### config.mk
export PLATFORM = ihp-sg13g2
export DESIGN_NAME = transformation_scheduler
export DESIGN_NICKNAME = d
export VERILOG_FILES = /design/src/rtl/transformation_scheduler_pkg.sv /design/src/rtl/transformation_scheduler_tile_index_counter.sv /design/src/rtl/transformation_scheduler.sv
export SDC_FILE = /design/constraint.sdc
export NUM_CORES = 1
export LEC_CHECK = 0
export BUFFER_PORTS_ARGS = -buffer_cell sg13g2_buf_2
export CAP_MARGIN = 10
export CORE_AREA = 24 24 87 90
export DETAILED_ROUTE_END_ITERATION = 10
export DIE_AREA = 0 0 111 114
export GPL_TIMING_DRIVEN = 1
export PLACE_DENSITY = 0.54
export SYNTH_ARGS = -nofsm -noshare
export SYNTH_HDL_FRONTEND = slang
export SYNTH_HIERARCHICAL = 1
export SYNTH_SLANG_ARGS = --single-unit
### constraint.sdc
create_clock -name clk -period 1.3 [get_ports clk]
set_input_delay 0.195 -clock clk [delete_from_list [all_inputs] [get_ports clk]]
set_output_delay 0.195 -clock clk [all_outputs]
set_load 0.03 [all_outputs]
### src/rtl/transformation_scheduler_pkg.sv
// Shared types for the GCN transformation block:
// scheduler state encoding and default tile sizes.
package gcn_pkg;

  localparam int FEATURE_ROWS_DEF   = 6;
  localparam int WEIGHT_COLS_DEF    = 3;
  localparam int DOT_PROD_WIDTH_DEF = 16;

  typedef enum logic [2:0] {
    IDLE      = 3'd0,
    FETCH_ROW = 3'd1,
    FETCH_COL = 3'd2,
    MULT      = 3'd3,
    WRITE     = 3'd4,
    DONE      = 3'd5
  } sched_state_t;

  function automatic int addr_w(input int n);
    return (n > 1) ? $clog2(n) : 1;
  endfunction

endpackage

### src/rtl/transformation_scheduler_tile_index_counter.sv
// Nested row/column index counter for the
// feature x weight tile walk.
module tile_index_counter
  import gcn_pkg::*;
#(
  parameter int ROWS = FEATURE_ROWS_DEF,
  parameter int COLS = WEIGHT_COLS_DEF,
  parameter int RW   = addr_w(ROWS),
  parameter int CW   = addr_w(COLS)
) (
  input  logic          clk,
  input  logic          reset,
  input  logic          clear,
  input  logic          advance,
  output logic [RW-1:0] row,
  output logic [CW-1:0] col,
  output logic          last_col,
  output logic          last_elem
);

  localparam logic [RW-1:0] ROW_LAST = RW'(ROWS - 1);
  localparam logic [CW-1:0] COL_LAST = CW'(COLS - 1);

  logic last_row;

  assign last_row  = (row == ROW_LAST);
  assign last_col  = (col == COL_LAST);
  assign last_elem = last_row & last_col;

  // column steps first, row steps when the column wraps
  always_ff @(posedge clk or negedge reset) begin
    if (!reset) begin
      row <= '0;
      col <= '0;
    end else if (clear) begin
      row <= '0;
      col <= '0;
    end else if (advance) begin
      if (last_col) begin
        col <= '0;
        row <= last_row ? '0 : row + RW'(1);
      end else begin
        col <= col + CW'(1);
      end
    end
  end

endmodule

### src/rtl/transformation_scheduler.sv
// Sequencer driving memories, the shared dot-product
// unit and the output feature-map write port.
module transformation_scheduler
  import gcn_pkg::*;
#(
  parameter int FEATURE_ROWS   = FEATURE_ROWS_DEF,
  parameter int WEIGHT_COLS    = WEIGHT_COLS_DEF,
  parameter int DOT_PROD_WIDTH = DOT_PROD_WIDTH_DEF,
  parameter int ROW_ADDR_WIDTH = addr_w(FEATURE_ROWS),
  parameter int COL_ADDR_WIDTH = addr_w(WEIGHT_COLS)
) (
  input  logic                      clk,
  input  logic                      reset,
  input  logic                      start,
  input  logic                      abort,
  output logic                      read_feature_enable,
  output logic [ROW_ADDR_WIDTH-1:0] read_feature_address,
  output logic                      read_weight_enable,
  output logic [COL_ADDR_WIDTH-1:0] read_weight_address,
  output logic                      mult_enable,
  input  logic [DOT_PROD_WIDTH-1:0] dot_product,
  output logic                      write_enable,
  output logic [ROW_ADDR_WIDTH-1:0] write_row_address,
  output logic [COL_ADDR_WIDTH-1:0] write_col_address,
  output logic [DOT_PROD_WIDTH-1:0] write_data,
  output logic                      busy,
  output logic                      done
);

  sched_state_t              state;
  logic [ROW_ADDR_WIDTH-1:0] row;
  logic [COL_ADDR_WIDTH-1:0] col;
  logic                      last_col;
  logic                      last_elem;
  logic                      clear;
  logic                      advance;

  assign clear   = (state == IDLE) | (state == DONE) | abort;
  assign advance = (state == WRITE) & ~last_elem;

  tile_index_counter #(
    .ROWS (FEATURE_ROWS),
    .COLS (WEIGHT_COLS),
    .RW   (ROW_ADDR_WIDTH),
    .CW   (COL_ADDR_WIDTH)
  ) u_idx (
    .clk       (clk),
    .reset     (reset),
    .clear     (clear),
    .advance   (advance),
    .row       (row),
    .col       (col),
    .last_col  (last_col),
    .last_elem (last_elem)
  );

  // abort wins over every transition once a pass is running
  always_ff @(posedge clk or negedge reset) begin
    if (!reset) begin
      state <= IDLE;
    end else if (abort && state != IDLE) begin
      state <= IDLE;
    end else begin
      unique case (state)
        IDLE:      if (start && !abort) state <= FETCH_ROW;
        FETCH_ROW: state <= FETCH_COL;
        FETCH_COL: state <= MULT;
        MULT:      state <= WRITE;
        WRITE: begin
          if (!last_col)       state <= FETCH_COL;
          else if (!last_elem) state <= FETCH_ROW;
          else                 state <= DONE;
        end
        DONE:      state <= IDLE;
        default:   state <= IDLE;
      endcase
    end
  end

  assign read_feature_enable  = (state == FETCH_ROW);
  assign read_weight_enable   = (state == FETCH_COL);
  assign mult_enable          = (state == MULT);
  assign write_enable         = (state == WRITE);
  assign done                 = (state == DONE);
  assign busy                 = (state != IDLE);

  assign read_feature_address = row;
  assign write_row_address    = row;
  assign read_weight_address  = col;
  assign write_col_address    = col;
  assign write_data = write_enable ? dot_product : '0;

endmodule

-- Yosys cells after proc, flatten, opt, wreduce, memory -nomap -nowiden
Index checks and enable logic that the tools add are counted.
W data, S select, Z words.
- flip-flop bits (word level): 8
- output and inout bits: 32
- word-level logic and storage cells: 39
- $add $sub $neg: 2
- equal/unequal tests: 8
- mux-type cells: 13
- bitwise operators: 5
- reduce and logical (&&, ||, !) cells: 8
- operator list (kind ; number):
    $mux W3 ; 8
    $mux W16 ; 1
    $pmux W3 S5 ; 1
    $eq A3 B3 Y1 const B ; 3
    $eq A3 B2 Y1 const B ; 2
    $mux W2 ; 3
    $reduce_bool A2 Y1 ; 2
    $add A3 B1 Y3 const B ; 1
    $eq A3 B1 Y1 const B ; 1
    $logic_not A3 Y1 ; 1
    $ne A3 B1 Y1 const B ; 1
    $reduce_bool A3 Y1 ; 1
    $add A2 B1 Y2 const B ; 1
    $and A1 B1 Y1 ; 2
    $eq A2 B2 Y1 const B ; 1
    $logic_and A1 B1 Y1 ; 2
    $or A1 B1 Y1 ; 2
    $reduce_and A2 Y1 ; 1
    $logic_not A1 Y1 ; 1
    $not A1 Y1 ; 1

-- Depth between registers and ports, before layout
- depth in word-level cells: 6
- gate-level depth with buffers: 7
- gate-level depth less buffers: 6

-- Cells and area by module
The synthesis kept the hierarchy.
- by module, submodules not included (module ; times used ; cells each ; area an instance (um^2) ; sequential area each (um^2)):
    transformation_scheduler ; 1 ; 51 ; 624.2 ; 147.0
    tile_index_counter ; 1 ; 25 ; 455.4 ; 244.9

-- Worst setup path before layout
Ideal clock, no wire load.
- kind: register -> register
- start: reg state[2]
- end: reg u_idx.row[2]
- setup time: 0.118 ns
- arrival: 1.048 ns
- path slack: 0.134 ns
- stages on the path, launching flop included: 7
- period minus slack after synthesis: 1.166 ns
- path through: dfrbpq_1 -> nor2b_2 -> and2_1 -> buf_8 -> nor2b_1 -> nand3_1 -> mux2_1
- elaborated cells on any way between the ends: 10
- those cells by class: 2 x eq/ne; 1 x mux; 3 x bitwise; 4 x reduce/logical
- RTL lines (item ; line ; source):
    start, declared ; transformation_scheduler.sv:30 ; sched_state_t state;
    start signal, assigned ; transformation_scheduler.sv:60 ; state <= IDLE;
    start signal, assigned ; transformation_scheduler.sv:62 ; state <= IDLE;
    start signal, assigned ; transformation_scheduler.sv:65 ; IDLE: if (start && !abort) state <= FETCH_ROW;
    $eq A3 B3 Y1 ; transformation_scheduler.sv:39 ; assign advance = (state == WRITE) & ~last_elem;
    $and A1 B1 Y1 ; transformation_scheduler.sv:39 ;
    net advance ; transformation_scheduler.sv:36 ; logic advance;
    $reduce_bool A2 Y1 (no source line) ; - ;
    $reduce_and A2 Y1 (no source line) ; - ;
    end signal, assigned ; transformation_scheduler_tile_index_counter.sv:41 ; row <= last_row ? '0 : row + RW'(1);
    end, declared ; transformation_scheduler_tile_index_counter.sv:15 ; output logic [RW-1:0] row,
The timed path passes the listed nets, and every way through them passes these cells.
A chain may end at the register's enable or synchronous reset.

-- Worst setup path in the final report
- start: reg state[2]
- end: out write_data[9]
- cells in the longest elaborated chain, start to end: 2
- RTL lines (item ; line ; source):
    $eq A3 B3 Y1 ; transformation_scheduler.sv:83 ; assign write_enable = (state == WRITE);
    $mux W16 ; transformation_scheduler.sv:91 ; assign write_data = write_enable ? dot_product : '0;
    end, declared ; transformation_scheduler.sv:25 ; output logic [DOT_PROD_WIDTH-1:0] write_data,
Every way passes these cells.

==> impl_results.md <==
* Port bufs at 51
* Antenna cell count at 0
* Power per cell area at 386 nW/um^2
* #FFs+latches synth at 8
* Post-synthesis instance area at 1080 sq um
* Fin nets at 151
* Worst-path clk slew at 50 ps
* Leakage at 150 nW
* First-pass GRT wire length at 5030 um
* Initial antenna violation count at 0
* Syn_area_per_cell at 14.2 sq um
* Core ar. at 3800 sq um
* Minimum clock period at 1200 ps
* Post-synth net total at 96
* Peak supply drop at 2.00 mV
* Max incr delay on CP at 240 ps
* H-tree depth at 1
* Slew headroom at 92.9%
* Crit path capture type: output port
* Worst-skew pair later-pin latency at 150 ps
* DRT Pass-1 Iters at 3
* Max-cap viol count at 0
* Post-DP Area at 1470 sq um
* Total Routing Usage GR at 3.75%
* Req. time, crit path at 1110 ps
* Data arrival, critical path at 1010 ps
* Die Wd at 111 um
* F_max at 0.832 GHz
* CP max stage cell: dfrbpq_1
* Hold/Removal Path Class: input pin to flop
* DRT Wirelength at 3340 um
* Drt via density at 4.95
* Commonest non-fill, non-tap cells in the layout: buf_2, and2_1, dfrbpq_1
* DRT antenna net count at 0
* DIE AREA at 12700 sq um
* Vias in the first global route at 710
* Fin util at 39.8%
* CP max FO at 8
* Skew final at 1.29 ps
* Routed length per placed instance at 25.9 um
* Die Ht at 114 um
* Row Count at 16
* Tap Cells at 0
* DRC at 0
* Area delta synth->final at 40.2%
* Layout fillers at 253
* Post-synthesis cell type count at 22
* Post-route design area at 1510 sq um
* Final Hold Fails at 0
* Outcome: completed
* Max clock buf depth at 2
* Root buffer cell: buf_2
* YS warnings at 4
* Post-DP HPWL at 2920 um
* Initial drt markers at 26
* Via count at 639
* RSZ-0062 raised after global routing: no
* Fraction of layout cells with a size suffix above 1 at 47.3%
* Critical-path cell list: nor2b_2 -> and2_2 -> buf_2 -> and2_1 -> buf_2
* Placed Instances at 125
* Final period util at 92.4%
* # setup viols final at 0
* Power, Total at 0.000584 W
* Tightest Pin Transition at 178 ps
* Ys flop type: dfrbpq_1
* Setup TNS at 0 ps
* Gate Count Post-Synth at 76
* TritonCTS Sinks at 8
* Crit Path Class: flop to output port
* Max-slew violations at 0
* Worst setup SP type: flop
* Initial Util at 28.4%
* I/O pin cnt at 52
* CTS tree: done
* Leading cell type in the layout, fill and taps excluded: buf_2
* Most frequent CP cell: buf_2
* GP Congestion at 0.606
* GR Overflow Total at 0
* Non-Filler Instances at 129
* Sequential area share after synthesis at 36.3%
* Largest net degree at the start of global routing at 9
* CTS Buf Count at 3
* Hold Buf Count CTS at 0
* Max-fanout violation count at 0
## final cells by class
class / instances / area (sq um) / share of cell area [%]
Clock buffer: 3 / 27.2 / 1.80
Inverter: 5 / 27.2 / 1.80
Multi-Input combinational cell: 56 / 557 / 36.8
Sequential cell: 8 / 392 / 25.9
Timing Repair Buffer: 57 / 510 / 33.7
## flip-flops by register name (all words and copies together), names as in the netlist
register   cells
u_idx/row      3
state          3
u_idx/col      2
## power by group
part | internal (W) | total, W | switching [W]
logic | 0.0000557 | 0.000125 | 0.0000690
registers | 0.000346 | 0.000358 | 0.0000115
clock network | 0.0000457 | 0.000101 | 0.0000553
## final timing paths
path	cells after the start	to	from	slack [ps]
max reg2reg	5	u_idx/row[1]	state[2]	180
min	2	state[1]	abort	170
max in group asynchronous	1	u_idx/row[2]	reset	980
min in group asynchronous	1	u_idx/col[1]	reset	300
max	5	write_data[9]	state[2]	100
min reg2reg	2	u_idx/row[0]	u_idx/row[0]	380
## Yosys cell counts, types with 3 or more instances
cell type	number	area [sq um]
dfrbpq_1	8	392
and2_1	19	172
nor2b_1	4	36.3
nor2_1	4	29.0
buf_1	5	36.3
a21oi_1	6	54.4
nand3_1	3	27.2
nor3_1	3	27.2
inv_1	5	27.2
## cells by family after synthesis
family                 synth area share [%]
AND/OR/NAND/NOR                        39.5
buffers and inverters                  12.3
flip-flops                             36.3
AO/OA/AOI/OAI                          5.88
XOR/XNOR                               2.69
multiplexers                           3.36
## metal layers
metal / part of all wire, % / global-route usage, % / up-vias / wire length [um]
Metal5: 0 / 0 / - / 0
Metal3: 45 / 6.00 / 8 / 1510
Metal4: 1.0 / 0 / 0 / 35
Metal2: 54 / 9.45 / 277 / 1800
Metal1: - / - / 354 / -
## metrics by stage
stage	setup WS, ps	hold slack [ps]
2_1_floorplan	134	248
3_3_place_gp	144	339
3_5_place_dp	104	332
4_1_cts	57.5	160
5_1_grt	7.42	151
6_report	98.5	168
## repair_timing
action                                  in CTS  in global routing
endpoints found under the setup margin      12                 12
gates resized for setup                      1                  2
setup buffers                                1                  0
## critical path, delay by kind of cell, from the launching register on
kind          cells  cell delay (ps)
buf+inv           2              240
flops             1              240
simple gates      3              380
(Power assumes the default switching activity.)
